`src/rtl/frame_scheduler.sv`:
```
// frame_scheduler: per-frame req/ack position update sequenced on vSync, committed to renderer shadows
module frame_scheduler #(
  parameter int UPDATE_DIV = 1,
  parameter int W          = 12,
  parameter int FC_W       = 16,
  parameter int BALL_X0    = 400,
  parameter int BALL_Y0    = 300,
  parameter int PAD_Y0     = 260
) (
  input  logic            Clock,
  input  logic            Reset_n,
  input  logic            blank_n,
  input  logic            vSync_n,
  input  logic            pause,
  input  logic            updAck,
  input  logic [W-1:0]    ballXIn,
  input  logic [W-1:0]    ballYIn,
  input  logic [W-1:0]    padLIn,
  input  logic [W-1:0]    padRIn,
  output logic            updReq,
  output logic            frameTick,
  output logic [FC_W-1:0] frameCount,
  output logic [7:0]      missCount,
  output logic [W-1:0]    ballX,
  output logic [W-1:0]    ballY,
  output logic [W-1:0]    padL,
  output logic [W-1:0]    padR
);
  typedef enum logic [1:0] {IDLE, REQ, ACKLOW} state_t;
  state_t state_q, state_d;
  logic vs_q, vs_edge, upd_frame, cap, drop;
  logic req_q, req_d, tick_q, tick_d;
  logic [7:0] div_q, div_d, miss_q, miss_d;
  logic [FC_W-1:0] fc_q, fc_d;
  logic [W-1:0] bx_q, bx_d, by_q, by_d, pl_q, pl_d, pr_q, pr_d;
  always_comb begin
    vs_edge   = vs_q & ~vSync_n;
    upd_frame = vs_edge & ~pause & (div_q == 8'(UPDATE_DIV - 1));
    div_d     = (vs_edge & ~pause) ? (upd_frame ? 8'd0 : div_q + 8'd1) : div_q;
    fc_d      = fc_q + FC_W'(vs_edge);
    tick_d    = vs_edge;
    cap       = (state_q == REQ) & updAck;
    drop      = (state_q == REQ) & ~updAck & blank_n;
    // ack beats a simultaneous return to active video
    state_d   = (state_q == IDLE) ? (upd_frame ? REQ : IDLE) :
                (state_q == REQ)  ? (updAck ? ACKLOW : (blank_n ? IDLE : REQ)) :
                                    (updAck ? ACKLOW : IDLE);
    req_d     = (state_d == REQ);
    miss_d    = miss_q + 8'(drop & (miss_q != 8'hff));
    bx_d      = cap ? ballXIn : bx_q;
    by_d      = cap ? ballYIn : by_q;
    pl_d      = cap ? padLIn  : pl_q;
    pr_d      = cap ? padRIn  : pr_q;
  end
  always_ff @(posedge Clock) begin
    if (!Reset_n) begin
      state_q <= IDLE;
      vs_q    <= 1'b1;
      req_q   <= 1'b0;
      tick_q  <= 1'b0;
      div_q   <= '0;
      fc_q    <= '0;
      miss_q  <= '0;
      bx_q    <= W'(BALL_X0);
      by_q    <= W'(BALL_Y0);
      pl_q    <= W'(PAD_Y0);
      pr_q    <= W'(PAD_Y0);
    end else begin
      state_q <= state_d;
      vs_q    <= vSync_n;
      req_q   <= req_d;
      tick_q  <= tick_d;
      div_q   <= div_d;
      fc_q    <= fc_d;
      miss_q  <= miss_d;
      bx_q    <= bx_d;
      by_q    <= by_d;
      pl_q    <= pl_d;
      pr_q    <= pr_d;
    end
  end
  assign updReq     = req_q;
  assign frameTick  = tick_q;
  assign frameCount = fc_q;
  assign missCount  = miss_q;
  assign ballX      = bx_q;
  assign ballY      = by_q;
  assign padL       = pl_q;
  assign padR       = pr_q;
endmodule

```
`config.mk`:
```
export PLATFORM = ihp-sg13g2
export DESIGN_NAME = frame_scheduler
export DESIGN_NICKNAME = d
export VERILOG_FILES = /design/src/rtl/frame_scheduler.sv
export SDC_FILE = /design/constraint.sdc
export NUM_CORES = 1
export LEC_CHECK = 0
export BUFFER_PORTS_ARGS = -buffer_cell sg13g2_buf_2
export CAP_MARGIN = 0
export CORE_MARGIN = 22
export CORE_UTILIZATION = 56
export DETAILED_ROUTE_END_ITERATION = 6
export PLACE_DENSITY = 0.84
export SETUP_SLACK_MARGIN = 0.3
export SLEW_MARGIN = 5
export SYNTH_ARGS = -nofsm -noshare
export SYNTH_HDL_FRONTEND = slang
export SYNTH_SLANG_ARGS = --single-unit
```
`constraint.sdc`:
```
create_clock -name Clock -period 1.8 [get_ports Clock]
set_clock_uncertainty 0.1 [all_clocks]
set_input_delay 0.27 -clock Clock [delete_from_list [all_inputs] [get_ports Clock]]
set_output_delay 0.27 -clock Clock [all_outputs]
set_load 0.005 [all_outputs]
```
== Word level (Yosys, flattened, before mapping) ==
Index checks and enable logic that the tools add are counted.

* Register bits after elaboration: 85
* Latch bits: 0
* RAM bits: 0
* ROM bits: 0
* Output and inout port bits: 74
* Word-level logic and storage cells: 36
* Memories kept: 0

* $add $sub $neg: 3
* Multiply operators: 0
* Div/mod/pow operators: 0
* $lt $le $gt $ge: 0
* Eq/ne operators: 3
* Shifts and indexed selects: 0
* Muxes and demuxes: 7
* Bitwise logic cells: 10
* Reductions and logical operators: 2

{| class="wikitable"
|+ Operators by type and width
! kind !! number
|-
| adder 16 x 1 -> 16 bit || 1
|-
| adder 8 x 1 -> 8 bit || 1
|-
| adder 8 x 1 -> 8 bit, second input constant || 1
|-
| logical NOT 8 bit || 1
|-
| 2-to-1 mux 2 bit || 4
|-
| 2-to-1 mux 8 bit || 1
|-
| inequality test 8 bit, second input constant || 1
|-
| AND 1 bit || 7
|-
| equality test 2 x 1 -> 1 bit, second input constant || 2
|-
| inverter 1 bit || 3
|-
| logical NOT 2 bit || 1
|-
| 2-to-1 mux 1 bit || 2
|}

== Depth between registers and ports, before layout ==
Gate-level depths: netlist (run 1).

* Depth in word-level cells: 7
* Depth in mapped cells: 7

== Worst setup path after synthesis (run 1) ==
Ideal clock, no wire load.

* Kind: input-to-reg
* Start: input port blank_n
* End: register miss_q[6], in the netlist missCount[6]
* Library setup time: 0.123 ns
* Arrival: 0.961 ns
* Path slack: 0.616 ns
* Cell stages on the path: 5
* Path through: nor2b_1 nand4_1 buf_4 nor3_1 mux2_2

* Cells in the longest elaborated chain, start to end: 3

{| class="wikitable"
|+ RTL lines
! what !! line !! text
|-
| from (decl) || 12 || <nowiki>input logic blank_n,</nowiki>
|-
| AND 1 bit || 43 || <nowiki>drop = (state_q == REQ) & ~updAck & blank_n;</nowiki>
|-
| AND 1 bit || 49 || <nowiki>miss_d = miss_q + 8'(drop & (miss_q != 8'hff));</nowiki>
|-
| adder 8 x 1 -> 8 bit || 49 ||
|-
| to (signal assigned) || 75 || <nowiki>miss_q <= miss_d;</nowiki>
|-
| to (decl) || 33 || <nowiki>logic [7:0] div_q, div_d, miss_q, miss_d;</nowiki>
|}

Every way passes these cells.
A chain may end at the register's enable or synchronous reset.

== Worst setup path after layout (run 1) ==
* Start: register state_q[0]
* End: register miss_q[3], in the netlist missCount[3]

* Cells in the longest elaborated chain, start to end: 5

{| class="wikitable"
|+ RTL lines
! what !! line !! text
|-
| from (decl) || 30 || <nowiki>state_t state_q, state_d;</nowiki>
|-
| from (signal assigned) || 69 || <nowiki>state_q <= state_d;</nowiki>
|-
| equality test 2 x 1 -> 1 bit || 43 ||
|-
| AND 1 bit (2 in series) || 43 ||
|-
| AND 1 bit || 49 ||
|-
| adder 8 x 1 -> 8 bit || 49 ||
|}

Every way passes these cells.

==> impl_metrics.toml, run 1 <==
[status]
status = "finished with violations"
violations = "max-fanout violations"

[timing]
fin_crit_sh_pct = 70.9
setup_ws_ns = 0.524
hold_violations = 0
worst_pin_slew_ns = 0.292
drv_fanout = 1
rsz0062_at_grt = "false"
drv_slew = 0
min_period_ns = 1.28
relSlewSlack_pct = 88.4
totalNegativeSetupSlack_ns = 0
fmax_ghz = 0.784
setup_viol = 0

[pwr]
p_sw_share_pct = 15.1
p_leak_nw = 232
pwr-share-comb_pct = 4.4
p_per_area_nw_per_um2 = 415
pwr-share-seq_pct = 65.5
p_clk_share_pct = 30.2
fin_total_pwr_w = 0.00388
power.switching_w = 0.000588
internal_power_w = 0.00329
peakVddDrop_mv = 6.08

[clock_tree]
cts-resized-gates = 0
cts-htree-levels = 4
cts.sinks = 84
cts_max_path_buffers = 2
postCtsSetupBuffers = 0
cts_tree = "done"
clk_latency_ns = 0.32
cts_buffers = 17
clk_pin_slew_ns = 0.03
cts_root_buf = "buf_4"

[logic_synthesis]
ys_types = 32
syn_area_um2 = 6990
synth-seq-area-share_pct = 58.8
synth_top_area_share_pct = 58.8
yosysTopAreaCell = "dfrbpq_1"
synthMuxAreaShare_pct = 1.58
synthTopCellsByArea = "dfrbpq_1 (59%), nand2_1 (11%), a21oi_1 (6.4%)"
synth-xor-area-share_pct = 2.70
synth_compound_area_share_pct = 8.07
yosys.area_share.simple_pct = 24.8
yosys_most_used_dff = "dfrbpq_1"
synth_comb_area_leader = "simple AND/OR/NAND/NOR gates"
yosys_warnings = 1
syn_inst = 406
synth.avg_cell_area_um2 = 17.2
yosys_register_bits = 84

[route]
dr_wl_metal4_um = 329
wl_per_cell_um = 22.0
wl_metal3_mm = 6.08
drt_wl_total_mm = 14.6
firstDrtPassIters = 4
via_count = 3432
wl_metal2_mm = 8.17
routed_via_density = 5.18
drtAntennaViolNets = 0
drt_iter0_drc = 165
route.detailed.drc = 0

[finish]
multi_input_area_um2 = 2600
areaGrowthSynthToFinish_pct = 33.6
fill_cells = 543
drive_gt1_share_pct = 22.5
fin_nets = 707
design_area_um2 = 9340
antenna_cells = 0
seq_area_um2 = 4120

[placed_design]
place_congestion = 0.575
dpl.hpwl_mm = 11.9
io_buffers = 127
placed_area_um2 = 8790
pre_cts_ws_ns = 0.446

[global_route]
antenna_found_initial = 0
grt_max_degree = 17
gr-total-overflow = 0
grt_pass1_vias = 3420
grt_util_all_layers_pct = 8.25
grt_pass1_wl_mm = 22.5

[setup_path]
cp_num_buf_inv = 1
cp_slowest_cell = "nand4_1"
crit_arrival_ns = 1.38
critPathMaxFanout = 5
cp.required_ns = 1.90
cp_top_family = "simple AND/OR/NAND/NOR gates"
slowest_delay_ns = 0.24
worstSetupEndpointType = "flip-flop"
setup.worst_path.start_class = "flip-flop"
crit_type = "reg2reg"
crit_chain = "nor2b_2, nand4_1, buf_1, or3_2, a21oi_1"

[floorplanning]
row_count = 29
start_util_pct = 57.3
die_h_um = 156
die-area_um2 = 24300
pin_count = 128
dieWidth_um = 156
coreArea_um2 = 12200
nWellTaps = 0

[job]
maxCapViolations = 0

[hold_path]
worstHoldPathType = "in2reg"
## what timing repair did
item / 4_1_cts / 5_1_grt
endpoints found under the hold margin: 1 / 5
hold buffers: 1 / 5
endpoints found under the setup margin: 0 / 0
## synth_stat cells (2+ instances only)
library cell / count
xor2_1: 3
nor4_2: 2
nand3b_1: 4
nand2_1: 106
or3_1: 2
o21ai_1: 9
buf_2: 6
nor3_1: 12
and2_1: 10
inv_1: 12
buf_4: 3
buf_1: 12
mux2_1: 5
nor2_1: 26
nand4_1: 11
a21oi_1: 49
nand3_1: 16
nor2b_1: 5
xnor2_1: 10
a21o_1: 3
dfrbpq_1: 84
nand2b_1: 4
nor4_1: 3
## worst register-to-register path: stages, from the launching register on
cell,delay (ns)
dfrbpq_1,0.22
nor2b_2,0.17
nand4_1,0.24
buf_1,0.16
or3_2,0.19
a21oi_1,0.08
## final timing paths
kind | depth (start not counted) | slack (ns) | from | end
hold / removal | 3 | 0.02 | ballXIn[5] | ballX[5]
hold reg to reg | 2 | 0.20 | ballX[6] | ballX[6]
setup reg to reg | 5 | 0.52 | state_q[0] | missCount[3]
setup / recovery | 5 | 0.52 | state_q[0] | missCount[3]
## kinds of logic after synthesis
family	after synthesis
multiplexers	6
XOR/XNOR	13
AND/OR/NAND/NOR	207
flip-flops	84
AO/OA/AOI/OAI	61
buffers and inverters	34
other	1
## power by group through the flow
stage                     Combinational (W)  Clock (W)  Sequential, W
after floorplan                   0.0000760          0        0.00257
after global placement             0.000155          0        0.00257
after detailed placement           0.000159          0        0.00257
after CTS                          0.000161    0.00119        0.00254
after global routing               0.000192    0.00126        0.00254
final                              0.000170    0.00117        0.00254
## cell type report
| cell class | instances | area share [%] |
|---|---|---|
| sequential | 84 | 44.0 |
| multi-input combinational | 287 | 27.8 |
| timing repair buffer | 167 | 16.0 |
| tie | 84 | 6.53 |
| clock buffer | 17 | 4.19 |
| clock inverter | 12 | 0.699 |
| inverter | 12 | 0.699 |
## flip-flops by register name (all words and copies together) (netlist names)
register / flops
ballX: 12
missCount: 8
frameCount: 16
padR: 12
div_q: 8
state_q: 2
vs_q: 1
padL: 12
frameTick: 1
ballY: 12
## cell usage in the layout (no fill, tap or decap), types with 2 or more instances in the layout
cell type        n
o21ai_1          9
nor4_2           2
dfrbpq_1        84
nor4_1           3
inv_1           24
xnor2_1         10
nand2_1        106
buf_8           16
tiehi           84
or3_1            2
and2_1          10
nand3_1         16
nand2b_1         4
a21oi_1         49
dlygate4sd3_1    6
buf_1           34
a21o_1           3
xor2_1           3
nor3_1          12
nor2_1          26
nand4_1         11
mux2_1           5
nor2b_1          5
buf_2          127
nand3b_1         4
## stage by stage
stage | hold WS, ns | util (%) | std cells
floorplan | 0.185 | - | 489
global placement | 0.185 | 72.0 | 628
detailed placement | 0.190 | 72.0 | 628
CTS | 0.000625 | 75.9 | 658
global route | 0.000879 | 76.5 | 663
finish | 0.0164 | 76.5 | 663
## per-layer routing
metal	share of wire (%)	vias to the layer above	GRT usage, %
Metal3	42	69	11.9
Metal1	-	1842	-
Metal5	0	-	0
Metal2	56	1521	22.3
Metal4	2.3	0	0
(Power assumes the default switching activity.)
==> run 2: changes to the inputs <==
- ABC_AREA: unset -> 1
- CORE_UTILIZATION: 56 -> 51
- PLACE_DENSITY: 0.84 -> 0.78
- clock period: 1.8 -> 1.24 ns (I/O delays scaled with it)
==> run 2 against run 1 <==
The run now fails in global routing. Synthesized area decreased by 6.4%. Synthesized cell count shrank 3.7%.
==> impl_metrics.toml, run 2 <==
[global_route]
grt_max_degree = 17

[logic_synthesis]
synth_common_cells = "dfrbpq_1 (84), inv_1 (75), a21oi_1 (54)"
ys_types = 21
synthTopCellsByArea = "dfrbpq_1 (63%), a21oi_1 (7.5%), o21ai_1 (6.9%)"
synth.avg_cell_area_um2 = 16.7
yosys_most_used_dff = "dfrbpq_1"
synth-seq-area-share_pct = 62.9
yosys_register_bits = 84
yosys_warnings = 1
syn_inst = 391
syn_area_um2 = 6540
yosysTopAreaCell = "dfrbpq_1"
synth_top_area_share_pct = 62.9
synth_most_common_cell = "dfrbpq_1"

[floorplanning]
dieWidth_um = 157
start_util_pct = 52.9
row_count = 29
pin_count = 128
die_h_um = 157

[timing]
worst-ep-kind = "register data pin"
worst_endpoint = "frameCount[15]$_SDFF_PN0_/D"

[clock_tree]
cts-htree-levels = 4
cts.sinks = 84
cts_root_buf = "buf_4"
cts_buffers = 17
cts_max_path_buffers = 2

[placed_design]
dpl.hpwl_mm = 12.1
place_congestion = 0.543
io_buffers = 127

[status]
haltStage = "global routing"
status = "stopped before the end"
stop_error = "[ERROR DPL-0038] Utilization greater than 100%, impossible to legalize"
[run 2: cell count changes after synthesis, moves of 5 or more]
cell / previous run / this run
buf_2: 6 / 0
nor2_1: 26 / 34
nand2_1: 106 / 20
mux2_1: 5 / 0
and2_1: 10 / 2
a21oi_1: 49 / 54
inv_1: 12 / 75
buf_1: 12 / 19
nand3_1: 16 / 3
o21ai_1: 9 / 50
nor3_1: 12 / 27
nand4_1: 11 / 6
xnor2_1: 10 / 0
[run 2: per-stage QoR]
step           cell area, µm²  hold WS (ns)  cells  setup slack, ns  setup TNS (ns)
3_5_place_dp             8810         0.180    661           -0.430           -3.05
3_3_place_gp             8810         0.174    661           -0.294           -1.84
2_1_floorplan            7210         0.162    474           -0.313           -1.21
4_1_cts                 11300       -0.0306    792           -0.313           -2.31
[run 2: kinds of logic after synthesis]
family                 share of synthesized area [%]
flip-flops                                      62.9
AO/OA/AOI/OAI                                   14.4
other                                          0.111
AND/OR/NAND/NOR                                 14.1
buffers and inverters                           8.51
[run 2: timing repair]
item | 4_1_cts
pin swaps | 32
setup buffers | 50
gates resized for setup | 143
setup endpoints to repair | 95
endpoints found under the hold margin | 53
cloned | 0
hold buffers | 49
==> run 3: changes to the inputs <==
- CORE_UTILIZATION: 51 -> 40
- PLACE_DENSITY: 0.78 -> unset
- PLACE_DENSITY_LB_ADDON: unset -> 0.15
- SETUP_SLACK_MARGIN: 0.3 -> unset
==> run 3 against run 2 <==
The flow now finishes, with violations (max-fanout violations, negative setup slack). Synthesized cell count unchanged. Synthesized area is the same.
==> impl_metrics.toml, run 3 <==
[status]
status = "finished with violations"
violations = "max-fanout violations, negative setup slack"

[timing]
min_period_ns = 1.55
relSlewSlack_pct = 91.8
setup_ws_ns = -0.311
setup_viol = 15
rsz0062_at_grt = "true"
hold_violations = 0
fin_crit_sh_pct = 125
drv_fanout = 1
worst_pin_slew_ns = 0.206
fmax_ghz = 0.645
drv_slew = 0

[logic_synthesis]
yosys_warnings = 1
synth_most_common_cell = "dfrbpq_1"
synth.avg_cell_area_um2 = 16.7
synthTopCellsByArea = "dfrbpq_1 (63%), a21oi_1 (7.5%), o21ai_1 (6.9%)"
ys_types = 21
syn_inst = 391
synth-seq-area-share_pct = 62.9
synth_top_area_share_pct = 62.9
yosys_register_bits = 84
yosysTopAreaCell = "dfrbpq_1"
syn_area_um2 = 6540
yosys_most_used_dff = "dfrbpq_1"
synth_common_cells = "dfrbpq_1 (84), inv_1 (75), a21oi_1 (54)"

[setup_path]
critPathMostFrequentCell = "nor3_2"
cp_slowest_cell = "nor3_2"
worstSetupEndpointType = "flip-flop"
crit_arrival_ns = 1.66
rrSetupSlack_ns = -0.31
cp.required_ns = 1.35
crit_chain = "nand3_1, nor3_2, nand4_1, nor3_2, nand4_1, nor3_2, nand3_1, nand2b_2, nor2b_2"
cp_top_family = "simple AND/OR/NAND/NOR gates"
slowest_delay_ns = 0.19
cp_num_buf_inv = 0
crit_type = "reg2reg"
setup.worst_path.start_class = "flip-flop"
critPathMaxFanout = 5

[clock_tree]
cts-htree-levels = 4
clk_pin_slew_ns = 0.03
cts_tree = "done"
cts_buffers = 17
clk_latency_ns = 0.33
cts.sinks = 84
cts_root_buf = "buf_4"
cts_max_path_buffers = 2

[route]
route.detailed.drc = 0
drt_wl_total_mm = 14.9
via_count = 3427
drtAntennaViolNets = 0
firstDrtPassIters = 4
drt_iter0_drc = 124
wl_per_cell_um = 19.8
routed_via_density = 4.55

[finish]
drive_gt1_share_pct = 26.0
mostFrequentLayoutCell = "buf_2"
stdcell_count = 753
fin_nets = 794
utilization_pct = 64.7
antenna_cells = 0
areaGrowthSynthToFinish_pct = 57.4
design_area_um2 = 10300
final_cell_mix = "buf_2 (135), tiehi (84), inv_1 (83)"
largest_reg_flops = 16

[placed_design]
dpl.hpwl_mm = 11.1
io_buffers = 127
place_congestion = 0.557
placed_area_um2 = 8810
post-place-cells = 663
pre_cts_ws_ns = -0.408

[floorplanning]
dieWidth_um = 172
die-area_um2 = 29600
die_h_um = 172
pin_count = 128
row_count = 33
nWellTaps = 0
coreArea_um2 = 15900
start_util_pct = 41.1

[pwr]
fin_total_pwr_w = 0.00584
p_per_area_nw_per_um2 = 567
p_leak_nw = 422
peakVddDrop_mv = 6.98

[global_route]
grt_pass1_vias = 3542
gr-total-overflow = 0
grt_util_all_layers_pct = 6.91
grt_max_degree = 17
grt_pass1_wl_mm = 22.5
antenna_found_initial = 0

[job]
maxCapViolations = 0

[hold_path]
worstHoldPathType = "in2reg"
[run 3: cell counts after synthesis]
Identical to the previous run, type by type.
[run 3: report_power, final]
part	switching [W]	internal [W]
registers	0.0000184	0.00369
clock network	0.000720	0.00103
logic	0.000170	0.000208
total	0.000909	0.00493
[run 3: final cells by class]
type,count,area [µm²]
inverter,76,434
multi-input combinational,211,1970
tie,84,610
fill,798,5630
clock inverter,12,65.3
sequential,84,4130
timing repair buffer,266,2670
clock buffer,20,414
[run 3: worst register-to-register path: cells and delay by family, from the launching register on]
kind	cells	stage delay, ns
DFF	1	0.18
and+or+nand+nor	9	1.15
[run 3: path summary, 6_finish.rpt]
check | from | to | depth (start not counted)
setup / recovery | vs_q | frameCount[15] | 9
hold / removal | vSync_n | vs_q | 4
setup reg to reg | vs_q | frameCount[15] | 9
hold reg to reg | ballX[5] | ballX[5] | 2
[run 3: kinds of logic (layout without fill, tap and decap cells)]
kind of cell | after synthesis | in the layout | synth area share, %
and+or+nand+nor | 107 | 107 | 14.1
AOI/OAI and AO/OA | 104 | 104 | 14.4
buffers and inverters | 95 | 374 | 8.51
DFF | 84 | 84 | 62.9
other | 1 | 84 | 0.111
[run 3: metal layers]
| metal | vias to the layer above | track usage, % | wire (µm) |
|---|---|---|---|
| Metal2 | 1426 | 17.7 | 8240 |
| Metal4 | 2 | 0.0158 | 183 |
| Metal3 | 41 | 10.8 | 6440 |
| Metal5 | - | 0 | 14 |
| Metal1 | 1958 | - | - |
[run 3: through the flow]
step                setup TNS, ns  hold WS [ns]
finish                      -1.77        0.0446
global route                -3.91        0.0254
CTS                         -1.46       0.00476
detailed placement          -2.69         0.177
global placement            -2.24         0.175
floorplan                   -1.22         0.162
[run 3: what timing repair did]
| item | CTS | global route |
|---|---|---|
| hold buffers | 49 | 1 |
| pin swaps | 7 | 14 |
| gates resized for setup | 9 | 23 |
| endpoints found under the hold margin | 49 | 1 |
| setup buffers | 5 | 8 |
| endpoints found under the setup margin | 13 | 41 |
==> run 4: changes to the inputs <==
- GPL_TIMING_DRIVEN: unset -> 0
==> run 4 against run 3 <==
The run still ends with max-fanout violations, negative setup slack unresolved. Largest cell class unchanged. Critical path depth rose by 3. Non-clock buffer count fell by 7. Global-route usage increased by 0.53 points. Clock power is essentially flat. First-iteration DRC count fell by 10%. Combinational power grew 9.8%. Via count up 1.6%. Setup slack worse by 0.13 ns. Utilization is 2.5 points higher. Critical path type unchanged. Count of clock-buffer cells in the layout stayed put. Largest power group unchanged. Sequential power is essentially flat. Total power increased by 0.79%.
==> impl_metrics.toml, run 4 (synthesized netlist as in run 3, its figures left out) <==
[timing]
timing.hold.ws_ns = 0.0166
drv_slew = 0
drv_fanout = 1
fmax_ghz = 0.595
setup_viol = 17
rsz0062_at_grt = "true"
relSlewSlack_pct = 90.4
hold_violations = 0
min_period_ns = 1.68
setup_ws_ns = -0.439
fin_crit_sh_pct = 135
worst_pin_slew_ns = 0.241

[route]
drtAntennaViolNets = 0
routed_via_density = 4.67
firstDrtPassIters = 4
drt_iter0_drc = 111
wl_per_cell_um = 21.5
drt_wl_total_mm = 16.0
via_count = 3482
route.detailed.drc = 0

[clock_tree]
cts_tree = "done"
cts-htree-levels = 4
clk_pin_slew_ns = 0.04
cts_root_buf = "buf_4"
cts.sinks = 84
cts_buffers = 17
clk_latency_ns = 0.33
cts_max_path_buffers = 2

[placed_design]
io_buffers = 126
dpl.hpwl_mm = 11.5
placed_area_um2 = 8450
place_congestion = 0.549

[pwr]
p_per_area_nw_per_um2 = 550
p_leak_nw = 412
peakVddDrop_mv = 6.50
fin_total_pwr_w = 0.00589

[finish]
drive_gt1_share_pct = 31.2
design_area_um2 = 10700
utilization_pct = 67.2
areaGrowthSynthToFinish_pct = 63.5
antenna_cells = 0
mostFrequentLayoutCell = "buf_2"
largest_reg_flops = 16
final_cell_mix = "buf_2 (140), tiehi (84), inv_1 (78)"
fin_nets = 787

[setup_path]
slowest_delay_ns = 0.19
critPathMaxFanout = 5
cp_slowest_cell = "dfrbpq_2"
critPathMostFrequentCell = "nor3_2"
cp_top_family = "simple AND/OR/NAND/NOR gates"
crit_chain = "nand3_1, nor3_2, nand4_1, buf_2, nor3_2, nand4_1, buf_2, nor3_2, buf_8, nand3_1, nand2b_2, nor2b_2"
setup.worst_path.start_class = "flip-flop"
crit_arrival_ns = 1.79
worstSetupEndpointType = "flip-flop"
cp.required_ns = 1.35
cp_num_buf_inv = 3
crit_type = "reg2reg"

[job]
maxCapViolations = 0

[floorplanning]
start_util_pct = 41.1
pin_count = 128
row_count = 33
die-area_um2 = 29600
coreArea_um2 = 15900
die_h_um = 172
nWellTaps = 0
dieWidth_um = 172

[hold_path]
worstHoldPathType = "in2reg"

[global_route]
grt_pass1_vias = 3748
grt_pass1_wl_mm = 24.4
grt_util_all_layers_pct = 7.44
gr-total-overflow = 0
grt_max_degree = 17
antenna_found_initial = 0

[status]
status = "finished with violations"
violations = "max-fanout violations, negative setup slack"
run 4: changes by cell type in the layout (fill, tap and decap cells not counted), moves of 8 or more:
cell,change
buf_1,-22
nor2_2,+8
buf_16,+8
nor2_1,-8
run 4: layout make-up:
type                    count  area, µm²
tie cells                  84        610
flip-flops and latches     84       4130
multi-input cells         211       2040
fillers                   766       5230
clock buffers              20        414
repair buffers            240       2700
inverters                  76        443
plain buffers              19        296
clock inverters            12       65.3
run 4: where the power goes:
| group | switching, W | internal, W |
|---|---|---|
| Sequential | 0.0000204 | 0.00370 |
| Combinational | 0.000181 | 0.000234 |
| Clock | 0.000727 | 0.00103 |
| Total | 0.000928 | 0.00496 |
run 4: worst reg2reg max path, delay by kind of cell, from the launching register on:
kind                   cells  stage delay (ns)
buffers and inverters      3             0.33
AND/OR/NAND/NOR            9             0.92
flip-flops                 1             0.19
run 4: path summary, 6_finish.rpt:
path / to / from / cells after the start / slack [ns]
worst max-delay path: frameCount[15] / vs_q / 12 / -0.44
worst max register to register: frameCount[15] / vs_q / 12 / -0.44
worst min register to register: ballY[7] / ballY[7] / 2 / 0.19
worst min-delay path: state_q[0] / updAck / 4 / 0.02
run 4: routing by layer:
| metal | track usage (%) | vias up | routed length (µm) |
|---|---|---|---|
| Metal5 | 0 | - | 0 |
| Metal2 | 19.4 | 1483 | 8950 |
| Metal4 | 0 | 0 | 296 |
| Metal1 | - | 1946 | - |
| Metal3 | 11.4 | 53 | 6760 |
run 4: metrics by stage:
| stage | instances | setup TNS [ns] | setup WS, ns |
|---|---|---|---|
| floorplan | 474 | -1.22 | -0.313 |
| global placement | 600 | -5.02 | -0.652 |
| detailed placement | 618 | -10.10 | -0.725 |
| CTS | 749 | -4.64 | -0.472 |
| global route | 746 | -6.67 | -0.551 |
| finish | 746 | -3.79 | -0.439 |
run 4: repair_timing:
item / in CTS / in global routing
setup buffers: 59 / 17
hold buffers: 52 / 0
pin swaps: 20 / 24
resized for setup: 46 / 58
endpoints found under the setup margin: 55 / 66
endpoints found under the hold margin: 53 / 0
